<file path="src/rtl/mac_result_collector_if.sv">
`default_nettype none
// +----------------------------------------------------------------------+
// | Module      : mac_result_collector_if                                 |
// | Description : Valid/ready handshake carrying completed group sums     |
// |               from the collector to its downstream consumer.          |
// |   valid : head entry available (master -> slave)                      |
// |   ready : consumer accepts the head (slave -> master)                 |
// |   data  : completed group sum, DATA_WIDTH bits (master -> slave)      |
// | Revision    : 1.0 - initial release                                   |
// +----------------------------------------------------------------------+
interface mac_result_collector_if #(
  parameter int DATA_WIDTH = 26
);
  logic                  valid;
  logic                  ready;
  logic [DATA_WIDTH-1:0] data;

  modport master (output valid, output data, input ready);
  modport slave  (input valid, input data, output ready);
endinterface
`default_nettype wire

</file>
<file path="src/rtl/mac_result_collector.sv">
`default_nettype none
// +----------------------------------------------------------------------+
// | Module      : mac_result_collector                                    |
// | Description : Accumulates GROUP_LEN consecutive MAC partial sums into |
// |               one output-channel sum, buffers completed sums in a     |
// |               first-word-fall-through FIFO and hands them downstream. |
// |               Flags (sticky) any completed sum the FIFO had to drop.  |
// | Ports       : clk, nrst (async active-low), clear (sync flush),       |
// |               group_len, valid_in, in_res  - MAC result stream        |
// |               out_if (master)              - valid/ready/data output  |
// |               fifo_level, busy, overflow   - status                   |
// |               sat_flag                     - only with the macro      |
// | Option      : MAC_COLLECTOR_SAT_EN - saturating accumulator plus a    |
// |               sticky sat_flag output; otherwise modulo wrap.          |
// | Revision    : 1.0 - initial release                                   |
// +----------------------------------------------------------------------+
module mac_result_collector #(
  parameter  int IN_WIDTH   = 18,
  parameter  int ACC_GUARD  = 8,
  parameter  int LEN_WIDTH  = 8,
  parameter  int FIFO_DEPTH = 4,
  localparam int ACC_WIDTH  = IN_WIDTH + ACC_GUARD,
  localparam int LVL_WIDTH  = $clog2(FIFO_DEPTH) + 1
) (
  input  wire logic                 clk,
  input  wire logic                 nrst,
  input  wire logic                 clear,
  input  wire logic [LEN_WIDTH-1:0] group_len,
  input  wire logic                 valid_in,
  input  wire logic [IN_WIDTH-1:0]  in_res,
  mac_result_collector_if.master    out_if,
  output logic [LVL_WIDTH-1:0]      fifo_level,
  output logic                      busy,
  output logic                      overflow
`ifdef MAC_COLLECTOR_SAT_EN
  ,
  output logic                      sat_flag
`endif
);

  localparam int       PTR_WIDTH = $clog2(FIFO_DEPTH);
  localparam logic [0:0] S_IDLE  = 1'b0;
  localparam logic [0:0] S_ACCUM = 1'b1;

  logic [0:0]           r_state;
  logic [ACC_WIDTH-1:0] r_acc;
  logic [LEN_WIDTH-1:0] r_cnt;
  logic [LEN_WIDTH-1:0] r_len;
  logic [ACC_WIDTH-1:0] r_mem [FIFO_DEPTH];
  logic [PTR_WIDTH-1:0] r_wr_ptr;
  logic [PTR_WIDTH-1:0] r_rd_ptr;
  logic [LVL_WIDTH-1:0] r_level;
  logic                 r_overflow;

  logic [LEN_WIDTH-1:0] w_len_eff;
  logic [LEN_WIDTH-1:0] w_cnt_next;
  logic [ACC_WIDTH-1:0] w_base;
  logic [ACC_WIDTH-1:0] w_sum;
  logic                 w_last;
  logic                 w_complete;
  logic                 w_full;
  logic                 w_empty;
  logic                 w_pop;
  logic                 w_push;
  logic                 w_drop;

  // A zero group length is treated as a single-beat group.
  assign w_len_eff  = (group_len == '0) ? LEN_WIDTH'(1) : group_len;
  assign w_cnt_next = r_cnt + LEN_WIDTH'(1);

  // The first beat of a group adds onto zero, so the same adder serves both states.
  assign w_base = (r_state == S_ACCUM) ? r_acc : '0;

`ifdef MAC_COLLECTOR_SAT_EN
  logic [ACC_WIDTH:0] w_sum_ext;
  logic               w_carry;
  logic               r_sat_flag;

  assign w_sum_ext = {1'b0, w_base} + (ACC_WIDTH+1)'(in_res);
  assign w_carry   = w_sum_ext[ACC_WIDTH];
  assign w_sum     = w_carry ? '1 : w_sum_ext[ACC_WIDTH-1:0];
  assign sat_flag  = r_sat_flag;
`else
  assign w_sum = w_base + ACC_WIDTH'(in_res);
`endif

  // r_len is only meaningful in ACCUM; in IDLE the live group_len decides.
  assign w_last     = (r_state == S_IDLE) ? (w_len_eff == LEN_WIDTH'(1)) : (w_cnt_next == r_len);
  assign w_complete = valid_in & w_last;

  assign w_empty = (r_level == '0);
  assign w_full  = (r_level == LVL_WIDTH'(FIFO_DEPTH));
  assign w_pop   = ~w_empty & out_if.ready;
  // A pop on a full FIFO frees the slot the push needs in the same cycle.
  assign w_push  = w_complete & (~w_full | w_pop);
  assign w_drop  = w_complete & w_full & ~w_pop;

  always_ff @(posedge clk or negedge nrst) begin
    if (!nrst) begin
      r_state    <= S_IDLE;
      r_acc      <= '0;
      r_cnt      <= '0;
      r_len      <= '0;
      r_wr_ptr   <= '0;
      r_rd_ptr   <= '0;
      r_level    <= '0;
      r_overflow <= 1'b0;
      for (int i = 0; i < FIFO_DEPTH; i++) r_mem[i] <= '0;
`ifdef MAC_COLLECTOR_SAT_EN
      r_sat_flag <= 1'b0;
`endif
    end else if (clear) begin
      // Flush wins over any coincident beat or pop.
      r_state    <= S_IDLE;
      r_acc      <= '0;
      r_cnt      <= '0;
      r_len      <= '0;
      r_wr_ptr   <= '0;
      r_rd_ptr   <= '0;
      r_level    <= '0;
      r_overflow <= 1'b0;
`ifdef MAC_COLLECTOR_SAT_EN
      r_sat_flag <= 1'b0;
`endif
    end else begin
      if (valid_in) begin
        case (r_state)
          S_IDLE: begin
            r_len <= w_len_eff;
            if (!w_last) begin
              r_acc   <= w_sum;
              r_cnt   <= LEN_WIDTH'(1);
              r_state <= S_ACCUM;
            end
          end
          default: begin
            if (w_last) begin
              r_acc   <= '0;
              r_cnt   <= '0;
              r_state <= S_IDLE;
            end else begin
              r_acc <= w_sum;
              r_cnt <= w_cnt_next;
            end
          end
        endcase
      end

      if (w_push) begin
        r_mem[r_wr_ptr] <= w_sum;
        r_wr_ptr        <= r_wr_ptr + PTR_WIDTH'(1);
      end
      if (w_pop) r_rd_ptr <= r_rd_ptr + PTR_WIDTH'(1);

      case ({w_push, w_pop})
        2'b10:   r_level <= r_level + LVL_WIDTH'(1);
        2'b01:   r_level <= r_level - LVL_WIDTH'(1);
        default: r_level <= r_level;
      endcase

      if (w_drop) r_overflow <= 1'b1;
`ifdef MAC_COLLECTOR_SAT_EN
      if (valid_in && w_carry) r_sat_flag <= 1'b1;
`endif
    end
  end

  assign out_if.valid = ~w_empty;
  assign out_if.data  = w_empty ? '0 : r_mem[r_rd_ptr];
  assign fifo_level   = r_level;
  assign busy         = (r_state == S_ACCUM);
  assign overflow     = r_overflow;

endmodule
`default_nettype wire
</file>
<file path="src/flat_wrapper.sv">
// flat-port wrapper written by rule: the top's interface ports become plain ports
module mac_result_collector_flat 
#(
  parameter  int IN_WIDTH   = 18,
  parameter  int ACC_GUARD  = 8,
  parameter  int LEN_WIDTH  = 8,
  parameter  int FIFO_DEPTH = 4,
  localparam int ACC_WIDTH  = IN_WIDTH + ACC_GUARD,
  localparam int LVL_WIDTH  = $clog2(FIFO_DEPTH) + 1
)
  (clk, nrst, clear, group_len, valid_in, in_res, fifo_level, busy, overflow, out_if_valid, out_if_data, out_if_ready);
  mac_result_collector_if out_if_i ();
  input  wire logic clk;
  input  wire logic nrst;
  input  wire logic clear;
  input  wire logic [LEN_WIDTH-1:0] group_len;
  input  wire logic valid_in;
  input  wire logic [IN_WIDTH-1:0] in_res;
  output logic [LVL_WIDTH-1:0] fifo_level;
  output logic busy;
  output logic overflow;
  output wire logic [$bits(out_if_i.valid)-1:0] out_if_valid;
  output wire logic [$bits(out_if_i.data)-1:0] out_if_data;
  input wire logic [$bits(out_if_i.ready)-1:0] out_if_ready;
  assign out_if_valid = out_if_i.valid;
  assign out_if_data = out_if_i.data;
  assign out_if_i.ready = out_if_ready;
  mac_result_collector #(.IN_WIDTH(IN_WIDTH), .ACC_GUARD(ACC_GUARD), .LEN_WIDTH(LEN_WIDTH), .FIFO_DEPTH(FIFO_DEPTH)) u_core (.clk(clk), .nrst(nrst), .clear(clear), .group_len(group_len), .valid_in(valid_in), .in_res(in_res), .out_if(out_if_i), .fifo_level(fifo_level), .busy(busy), .overflow(overflow));
endmodule
</file>
<file path="config.mk">
export PLATFORM = asap7
export DESIGN_NAME = mac_result_collector_flat
export DESIGN_NICKNAME = d
export VERILOG_FILES = /design/src/rtl/mac_result_collector_if.sv /design/src/rtl/mac_result_collector.sv /design/src/flat_wrapper.sv
export SDC_FILE = /design/constraint.sdc
export NUM_CORES = 1
export LEC_CHECK = 0
export BUFFER_PORTS_ARGS = -buffer_cell BUFx4_ASAP7_75t_R
export CAP_MARGIN = 20
export CORE_MARGIN = 1
export CORE_UTILIZATION = 53
export CORNER = WC
export DETAILED_ROUTE_END_ITERATION = 7
export GPL_TIMING_DRIVEN = 0
export PLACE_DENSITY_LB_ADDON = 0.2
export SYNTH_ARGS = -nofsm -noshare
export SYNTH_HDL_FRONTEND = slang
export SYNTH_SLANG_ARGS = --single-unit
</file>
<file path="constraint.sdc">
# times in ps, capacitances in fF
create_clock -name clk -period 1450 [get_ports clk]
set_clock_uncertainty 20 [all_clocks]
set_input_delay 290 -clock clk [delete_from_list [all_inputs] [get_ports clk]]
set_output_delay 290 -clock clk [all_outputs]
set_load 5 [all_outputs]
</file>
==> results.txt, run 1 <==
The total setup buffers inserted after CTS is 0. The total power divided by cell area is 1740 mW/mm2. The die span in y came out at 18.7 um.

The run finished with clean final reports. The post-cts hold buffer count came out at 0. The worst relative slew slack came out at 51.2%. The number of global-route vias before repair is 9744. The number of diodes added for antenna fixing is 0. Setup slack closes at 564 ps.

The count of cells resized by post-cts repair came out at 0. Among all flip-flop cells after synthesis, the most frequent one is DFFASRHQNx1. The worst ir drop on vdd is between 1000 and 1500 uV. The signal on the critical path passes through BUFx6f > BUFx6f > INVx2 > BUFx3 > BUFx2 > BUFx2 > BUFx4.

The HPWL after detailed placement is roughly 2300 um. The tool flagged a number of max-cap violations equal to 0. The synthesized area came out at between 100 and 150 um2. The total placed instance area came out at ~160 um2. Setup repair after global routing left no endpoint under its margin. The deepest clock path buffer count is 2. The number of hold violations in the final report came out at 0. The largest individual stage delay along the critical path comes from the cell DFFASRHQNx1. Dividing the detail-routed wire length by the instance count gives 2.23 um. TritonCTS created 17 clock buffers.

The worst hold path class is flip-flop to flip-flop. The sequential share of the synthesized area came out at 39.6%. The core region is 275 um2. The final layout contains roughly 1400 nets. The initial cell density of the core is 54.0%.

TritonCTS built the clock tree. The critical path contains buffers and inverters numbering 7 combined. Counting flops with an async set or reset pin after synthesis yields a share of 100%. For this block, the via count after detailed routing is 10700. The die footprint came out at approximately 350 um2.

The final critical-path share of the clock period came out at 61.1%. The largest stage delay on the critical path is ~110 ps. The netlist uses 38 different library cells. The clock-pin slew reported for the worst setup and hold paths after clock tree synthesis is 26 ps. The global-route usage over all layers is a little under an eighth. For the worst-skew pair, the clock arrives at the later sink with an insertion delay of ~130 ps. The tree is rooted in a BUFx4. With fillers left out, the area of the finished cells amounts to approximately 170 um2.

After floorplanning, the core was divided into a little over 60 placement rows. The slew of the pin with the lowest slew margin is 156 ps. The leakage power is ~2 uW. The violation count after the first detailed-routing iteration is 304. The relative area change from synthesis to final layout is 15.6%. The minimum period implied by the final worst setup slack is 886 ps. The H-tree depth is 4. The count of pins on the block boundary came out at 63. The number of detailed-route iterations in the first pass is 4. The number of warning messages in the yosys log came out at 1. Along the worst path, the maximum fanout reaches 10.

Based on the critical path, the design can be clocked at up to 1.13 GHz. The clock net sink count is 155. The worst endpoint required time is 1140 ps. The number of buffer cells added on primary ports is 51. The wire length of the first global-routing pass came out at approximately 5000 um. The worst setup path is of the flip-flop to output pin kind.

The final weighted congestion in routability-driven placement is 0.582. The vias per cell came out at 7.33. The worst endpoint data arrival time is 576 ps.

The count of nets left with antenna violations once routing finished came out at 0. Measured along the x axis, the die boundary spans 18.7 um. After routing, the total negative slack on setup checks comes to 0 ps. The number of remaining DRC errors is 0. The total overflow left after global routing is 0. The fraction of layout instances using a drive strength above 1 came out at between 30% and 40%. The count of mapped cells out of synthesis is 1100. The number of flip-flops and latches in the synthesized netlist is 155. The maximum number of pins on one net before global-route repair came out at 58.

The count of final max-slew check failures was 0. The final number of setup-violating endpoints came out at 0. The worst setup path is launched from a flip-flop.

After detailed routing, the total wire length is 3260 um. In this design, the largest share of critical-path delay is due to buffers and inverters. At the placement stage, the worst setup path has a slack of 569 ps. The mean instance size in the synthesized netlist came out at 0.135 um2. The kind of end point of the critical path is an output pin.
area by class of cell:
| cell class | count | area [um2] |
|---|---|---|
| buffer | 87 | 6.82 |
| tie | 155 | 6.78 |
| clock inverter | 14 | 3.22 |
| multi-input combinational | 736 | 77.5 |
| tap | 122 | 3.56 |
| clock buffer | 18 | 3.44 |
| timing repair buffer | 53 | 6.15 |
| inverter | 121 | 5.31 |
| sequential | 155 | 58.8 |
| fill | 1458 | 103 |
cells by family (layout without fill, tap and decap cells):
group           after synthesis  after routing  synth area share (%)
other cells                   1            155                0.0295
simple gates                351            351                  21.4
fa+ha+maj                     8              8                 0.707
buf+inv                     208            293                  8.17
xor+xnor                     56             56                  6.05
compound gates              321            321                  24.0
flops                       155            155                  39.6
sequential cells by signal (all words and copies together) (netlist names):
register           flops
u_core.r_rd_ptr        2
u_core.r_cnt           8
u_core.r_wr_ptr        2
u_core.r_acc          26
u_core.r_len           8
u_core.r_mem         104
u_core.overflow        1
u_core.busy            1
u_core.fifo_level      3
cell usage after synthesis, types with 6 or more instances:
| cell | count | area share, % |
|---|---|---|
| AO21x1 | 62 | 3.7 |
| MAJx2 | 8 | 0.71 |
| OR3x1 | 46 | 2.7 |
| OAI22x1 | 19 | 1.9 |
| DFFASRHQNx1 | 155 | 40 |
| BUFx3 | 13 | 0.77 |
| NOR2x1 | 51 | 3.0 |
| AND3x1 | 15 | 0.88 |
| OA211x2 | 64 | 5.0 |
| NOR3x1 | 6 | 0.65 |
| OR4x1 | 11 | 0.76 |
| AO22x1 | 6 | 0.53 |
| AO32x1 | 19 | 1.5 |
| NAND2x1 | 136 | 8.0 |
| AND2x2 | 56 | 3.3 |
| OA21x2 | 96 | 6.6 |
| AOI21x1 | 17 | 1.3 |
| XNOR2x2 | 40 | 4.3 |
| XOR2x2 | 16 | 1.7 |
| OAI21x1 | 23 | 1.8 |
| BUFx2 | 70 | 3.4 |
| INVx1 | 120 | 3.5 |
| OR2x2 | 17 | 1.0 |
power by group:
part	switching (uW)	total, uW	internal (uW)	leakage (uW)
combinational	57.1	112	52.9	1.47
clock	45.2	89.3	44.0	0.0966
sequential	8.25	98.1	89.4	0.392
routing by layer:
metal | vias to the layer above | routed length [um] | track usage, %
M7 | - | 0 | 0
M6 | 0 | 0 | 0
M5 | 0 | 44 | 1.71
M4 | 51 | 360 | 2.53
M3 | 672 | 1660 | 24.1
M2 | 5998 | 1190 | 27.8
M1 | 3985 | - | -
worst paths after layout:
check / slack (ps) / end / cells past startpoint / startpoint
setup reg to reg: 723 / u_core.r_mem[61] / 11 / u_core.r_cnt[1]
hold / removal: 64 / u_core.r_acc[1] / 1 / u_core.r_acc[1]
hold reg to reg: 64 / u_core.r_acc[1] / 1 / u_core.r_acc[1]
min in group asynchronous: 146 / u_core.r_mem[70] / 1 / nrst
setup / recovery: 564 / busy / 7 / u_core.busy
max in group asynchronous: 1118 / u_core.r_acc[14] / 2 / nrst
placed cells by master, fill, tap and decap left out, types with 8 or more instances in the layout:
| cell | n |
|---|---|
| DFFASRHQNx1 | 155 |
| AND2x2 | 56 |
| BUFx10 | 16 |
| OAI22x1 | 19 |
| NOR2x1 | 51 |
| NAND2x1 | 136 |
| OA211x2 | 64 |
| MAJx2 | 8 |
| TIEHIx1 | 155 |
| BUFx3 | 13 |
| OA21x2 | 96 |
| AO32x1 | 19 |
| INVx1 | 120 |
| OR2x2 | 17 |
| OAI21x1 | 23 |
| AND3x1 | 15 |
| OR4x1 | 11 |
| XOR2x2 | 16 |
| OR3x1 | 46 |
| BUFx2 | 71 |
| BUFx4 | 51 |
| AO21x1 | 62 |
| AOI21x1 | 17 |
| XNOR2x2 | 40 |
stage by stage:
step	std cells	util [%]	total power (uW)	hold WS [ps]
finish	1461	62.4	299	63.8
global route	1461	62.4	308	68.1
CTS	1461	62.4	299	63.2
detailed placement	1429	60.0	211	61.9
global placement	1427	59.7	210	63.1
floorplan	1254	-	183	59.0
Power figures use the tool's default switching activity.
==> inputs of run 2 (changes only) <==
==> constraint.sdc (replaced) <==
# times in ps, capacitances in fF
create_clock -name clk -period 750 [get_ports clk]
set_clock_uncertainty 20 [all_clocks]
set_input_delay 150 -clock clk [delete_from_list [all_inputs] [get_ports clk]]
set_output_delay 150 -clock clk [all_outputs]
set_load 5 [all_outputs]
==> results.txt, run 2 (synthesized netlist as in run 1, its figures left out) <==
The overall die width came out at 18.7 um. The largest stage delay on the critical path came out at 129 ps. The run finished with clean final reports. The post-cts hold buffer count is 0. Setup repair after global routing left no endpoint under its margin. The minimum period implied by the final worst setup slack is 728 ps. From bottom edge to top edge, the die measures 18.7 um.

The detailed-routed wire length on M4 came out at 363 um. TritonCTS built the clock tree. The overall overflow remaining after global route came out at 0. The relative area change from synthesis to final layout is 15.6%. The number of antenna diodes in the final layout is 0. The count of nets after finishing came out at 1357. The number of max-capacitance violations reported is 0.

Wire segments on M3 add up to around 1700 um in the final route. The accumulated negative setup slack came out at 0 ps. The initial cell density of the core came out at 54.0%.

The signal on the critical path passes through OR5x1 > XNOR2x2 > NAND2x1 > OR4x1 > OA21x2 > BUFx3 > OR2x2 > BUFx2 > BUFx2 > NAND2x1 > OA21x2. The H-tree generated during clock tree synthesis spans 4 levels. The clock net sink count is 155.

The routed layout has 10700 vias. The initialized floorplan defines 61 standard-cell rows. After detailed routing, the wire length on M2 is 1190 um.

In this run the worst hold path is classified as input pin to asynchronous set/reset pin. IR analysis of the VDD net gives a maximum drop of ~2400 uV. At the pin with the least slew margin, the transition time is 156 ps.

The final number of setup-violating endpoints is 0. The number of remaining DRC errors is 0. The violation count after the first detailed-routing iteration is 297. Among all stages on the critical path, the largest delay is contributed by DFFASRHQNx1. The number of global-route vias before repair came out at 9744. The total setup buffers inserted after CTS came out at 0. The number of buffers and inverters on the critical path is 3. STA classifies the critical path endpoint as a flip-flop.

The share of the core filled with cells is 62.4%. The fraction of layout instances using a drive strength above 1 is 35.7%. The number of hold violations in the final report is 0. The maximum number of pins on one net before global-route repair came out at 58. The vias per cell came out at 7.33. On the critical path the largest part of the delay comes from simple AND/OR/NAND/NOR gates. The number of detailed-route iterations in the first pass is 4. The category of the most critical setup path is flip-flop to flip-flop. The remaining antenna violation count after routing came out at 0. Timing would allow up to 1.37 GHz. The worst relative slew slack came out at 51.2%.

The region available for standard cell placement spans 275 um2. The wire length of the first global-routing pass is 5070 um. The top cell types in the final layout, fill and taps aside, are 155 x DFFASRHQNx1, 155 x TIEHIx1, 136 x NAND2x1, 120 x INVx1, 96 x OA21x2. u_core.r_mem holds more flip-flops than any other register. The clock network latency to the later pin of the worst-skew pair is around 130 ps. The deepest clock path buffer count is 2.

The final critical-path share of the clock period is 97.0%. The largest registers in the layout are u_core.r_mem (104), u_core.r_acc (26). The flip-flop count of the largest register, all copies and words added is 104. The CTS buffer count is 17. The number of gates resized after CTS was 0. The worst endpoint data arrival time is 801 ps. The count of final max-slew check failures came out at 0. The count of pins on the block boundary came out at 63. After detailed placement, the design holds a cell count of 1429. The analysis attributes to cell leakage a power of approximately 2 uW.

The final weighted congestion in routability-driven placement is 0.582. The clock-pin slew reported for the worst setup and hold paths after clock tree synthesis is 28 ps. The worst endpoint required time came out at 823 ps. The HPWL after detailed placement came out at 2350 um.

STA classifies the critical path startpoint as a flip-flop. In the global route stage, overall resource usage came out at 11.5%. After detailed routing, the average wire length per cell comes to 2.23 um. The routed wire length came out at 3260 um. The die footprint came out at 351 um2. The hold slack came out at 5.87 ps.

The tree is rooted in a BUFx4. Of all nets on the critical path, the largest fanout is 10. The total power divided by cell area is 3360 mW/mm2. The number of non-filler instances in the completed layout came out at 1461.

Input and output buffers added on the ports amount to 51.
## run 2: layout make-up
| cell class | count | area (um2) |
|---|---|---|
| Sequential cell | 155 | 58.8 |
| Clock inverter | 14 | 3.22 |
| Clock buffer | 18 | 3.44 |
| Tap cell | 122 | 3.56 |
| Timing Repair Buffer | 53 | 6.15 |
| Inverter | 121 | 5.31 |
| Multi-Input combinational cell | 736 | 77.5 |
| Fill cell | 1458 | 103 |
| Buffer | 87 | 6.85 |
| Tie cell | 155 | 6.78 |
## run 2: path summary, 6_finish.rpt
kind | from | to | slack (ps) | cells past startpoint
min in group clk | group_len[3] | u_core.r_len[3] | 55 | 4
max | u_core.r_cnt[1] | u_core.r_mem[61] | 22 | 11
min reg2reg | u_core.r_acc[1] | u_core.r_acc[1] | 64 | 1
max reg2reg | u_core.r_cnt[1] | u_core.r_mem[61] | 22 | 11
min | nrst | u_core.r_mem[70] | 6 | 1
max in group asynchronous | nrst | u_core.r_acc[14] | 558 | 2
## run 2: routing by layer
metal	vias to the layer above	share of wire, %	GRT usage [%]
M3	677	51	24.1
M2	6000	36	27.8
M7	-	0	0
M6	0	0	0
M4	47	11	2.53
M5	0	1.4	1.71
M1	3985	-	-
## run 2: power breakdown
group	switching (uW)	internal, uW
Combinational	110	102
Clock	87.3	85.1
Sequential	15.9	173
Total	214	360
## run 2: per-stage QoR
step	total power [uW]	cell area, um2	setup WS (ps)
after global routing	593	172	4.45
after CTS	577	172	0.831
after floorplan	353	155	47.0
final	576	172	22.2
after global placement	405	164	9.60
after detailed placement	407	165	9.44
==> inputs of run 3 (changes only) <==
--- a/config.mk
+++ b/config.mk
@@ -8,8 +8,9 @@
 export BUFFER_PORTS_ARGS = -buffer_cell BUFx4_ASAP7_75t_R
 export CAP_MARGIN = 20
 export CORE_MARGIN = 1
-export CORE_UTILIZATION = 53
+export CORE_UTILIZATION = 45
 export CORNER = WC
+export CTS_BUF_LIST = BUFx16f_ASAP7_75t_R
 export DETAILED_ROUTE_END_ITERATION = 7
 export GPL_TIMING_DRIVEN = 0
 export PLACE_DENSITY_LB_ADDON = 0.2
==> results.txt, run 3 (synthesized netlist as in run 1, its figures left out) <==
The flow ran to the end, and the final reports show no timing, DRC or antenna violations. The total via count after detailed routing is 10700. The core area is between 300 and 400 um2. The row count came out at 66. Global routing finished with a remaining overflow of 0. The number of setup buffers added after CTS is 0.

The net switching power figure came out at 229 uW. The count of nets after finishing is 1357. The initial cell density of the core is between 40% and 50%. The overall die width is slightly above 20 um. The maximum number of pins on one net before global-route repair came out at 73.

The remaining antenna violation count after routing is 0. The final weighted congestion in routability-driven placement came out at roughly 0.57. The die span in y came out at around 20 um. The slew of the pin with the lowest slew margin came out at 156 ps. TritonCTS built the clock tree. The wire length of the first global-routing pass is 5210 um.

The count of cells resized by post-cts repair is 0. The relative contribution of the clock network to total power is 36.7%. The cell at the root of the clock tree is BUFx16f. For the finished layout, the period the worst path requires is 734 ps. The clock-pin slew reported for the worst setup and hold paths after clock tree synthesis came out at 19 ps. The clock net sink count came out at 155. The violation count after the first detailed-routing iteration is 259. The number of max-capacitance violations reported is 0. Derived from the worst setup path, the maximum achievable clock frequency is 1.36 GHz. Of the total power, the share spent switching nets is 35.7%.

After layout, the design draws a total of ~640 uW. The maximum fanout encountered on the critical timing path came out at 10. The final number of setup-violating endpoints is 0. The worst endpoint required time came out at 778 ps. During placement, the flow inserted port buffers numbering around 50. The register name with the most flops is u_core.r_mem.

The number of hold buffers added after CTS was 0. The HPWL after detailed placement is 2450 um. The kind of end point of the critical path is a flip-flop. The sequential share of power came out at 29.6%. The routed wire length is around 3400 um. The number of antenna diodes in the final layout is 0.

In the finished design, the share of the clock period the worst path needs comes to a little over nine tenths. The multi-input combinational cell area came out at ~78 um2. For this design the static power due to leakage is 2.02 uW.

The number of hold violations in the final report was 0. The number of non-filler instances in the completed layout is approximately 1500. In the final layout, the registers with the most flip-flops are u_core.r_mem (104), u_core.r_acc (26). The number of global-route vias before repair came to 9796. After detailed routing, the number of remaining DRC violations is 0.

After detailed routing, the M4 layer carries 326 um of wire. Dividing the detail-routed wire length by the instance count gives 2.31 um. The combinational share of power is 33.7%. In the detailed route, the total length drawn on M3 is around 1700 um.

The internal portion of total power came out at 410 uW. During I/O placement, the number of pins put on the boundary was between 60 and 70. The flip-flop count of the largest register, all copies and words added is 104. The count of fill cells added during filler insertion is approximately 1700.

The setup path with the least slack is of type flip-flop to flip-flop. The launching element type of the critical path is a flip-flop. The worst relative slew slack is 51.1%. The number of detailed-route iterations in the first pass is 4. Compared with the post-synthesis result, the final layout area differs by 16.6%. The vias per cell is 7.27. The deepest clock path buffer count came out at 2. The worst ir drop on vdd came out at 2260 uV. The worst endpoint data arrival time came out at about 760 ps. Setup repair after global routing left no endpoint under its margin. The library cells used most frequently in the layout, excluding fill and tap cells, are 155 x DFFASRHQNx1, 155 x TIEHIx1, 136 x NAND2x1, 120 x INVx1, 96 x OA21x2. The worst hold path class is input pin to asynchronous set/reset pin. The total power divided by cell area came out at 3700 mW/mm2. At the later pin of the worst-skew pair, clock insertion delay measures 85 ps. Global routing used 10.2% of the available tracks. The wire length the detailed router placed on M2 came out at 1320 um.

The count of final max-slew check failures is 0. Clock tree synthesis inserted a total of 17 buffers. The instance count after placement with tap cells included came out at around 1400.

The die footprint came out at 407 um2. The H-tree depth came out at 4. The total area of sequential cells came out at 58.8 um2.

For the final routed database, the setup TNS stands at 0 ps. In the final layout, the share of cells above drive strength 1 is 35.7%.
==> run 3: cell count changes in the layout (fill, tap and decap cells not counted) <==
cell | before | now
BUFx16f | 0 | 17
BUFx3 | 15 | 13
CKINVDCx10 | 0 | 1
BUFx2 | 69 | 70
INVx5 | 3 | 0
INVx6 | 0 | 6
CKINVDCx5p33 | 5 | 0
BUFx10 | 16 | 0
BUFx4 | 51 | 50
CKINVDCx6p67 | 3 | 2
INVx8 | 0 | 3
==> run 3: path summary, 6_finish.rpt <==
path	start	end	slack (ps)	cells past startpoint
min	nrst	u_core.r_mem[45]	49	1
max	u_core.r_cnt[1]	u_core.r_mem[55]	16	11
max reg2reg	u_core.r_cnt[1]	u_core.r_mem[55]	16	11
min in group clk	u_core.r_acc[1]	u_core.r_acc[1]	64	1
max in group asynchronous	nrst	u_core.r_acc[9]	548	2
min reg2reg	u_core.r_acc[1]	u_core.r_acc[1]	64	1
==> run 3: routing by layer <==
layer / global-route usage (%) / vias to the layer above / part of all wire, %
M2: 24.5 / 6072 / 39
M6: 0 / 0 / 0
M1: - / 3985 / -
M7: 0 / - / 0
M3: 21.1 / 572 / 50
M4: 2.26 / 63 / 9.6
M5: 2.05 / 0 / 2.0
==> run 3: critical path, stage by stage (launching register included) <==
cell and delay [ps]:
DFFASRHQNx1 127, OR5x1 107, OR2x2 54, AO21x1 42, AO21x1 36, OA21x2 42, BUFx3 44, OR2x2 40
BUFx2 44, BUFx2 71, NAND2x1 30, OA21x2 35
==> run 3: stage by stage <==
step / setup slack (ps) / utilization [%] / area, um2 / hold WS, ps
finish: 16.0 / 53.7 / 173 / 49.4
global route: 0.255 / 53.7 / 173 / 45.4
CTS: 21.1 / 53.7 / 173 / 45.8
detailed placement: 5.97 / 51.2 / 165 / 64.0
global placement: 6.43 / 50.9 / 164 / 62.6
floorplan: 47.0 / - / 155 / 59.0
==> run 3: cell type report <==
cell class	count	share of cell area, %
buffer	87	3.94
inverter	121	3.07
clock buffer	17	3.15
multi-input combinational	736	44.8
tie	155	3.92
clock inverter	15	1.42
tap	132	2.22
sequential	155	33.9
timing repair buffer	53	3.55
==> run 3: power groups by stage <==
stage	Combinational, uW	Clock (uW)	Sequential [uW]
floorplan	162	0	191
global placement	214	0	193
detailed placement	216	0	193
CTS	216	236	190
global route	225	243	191
finish	216	235	190
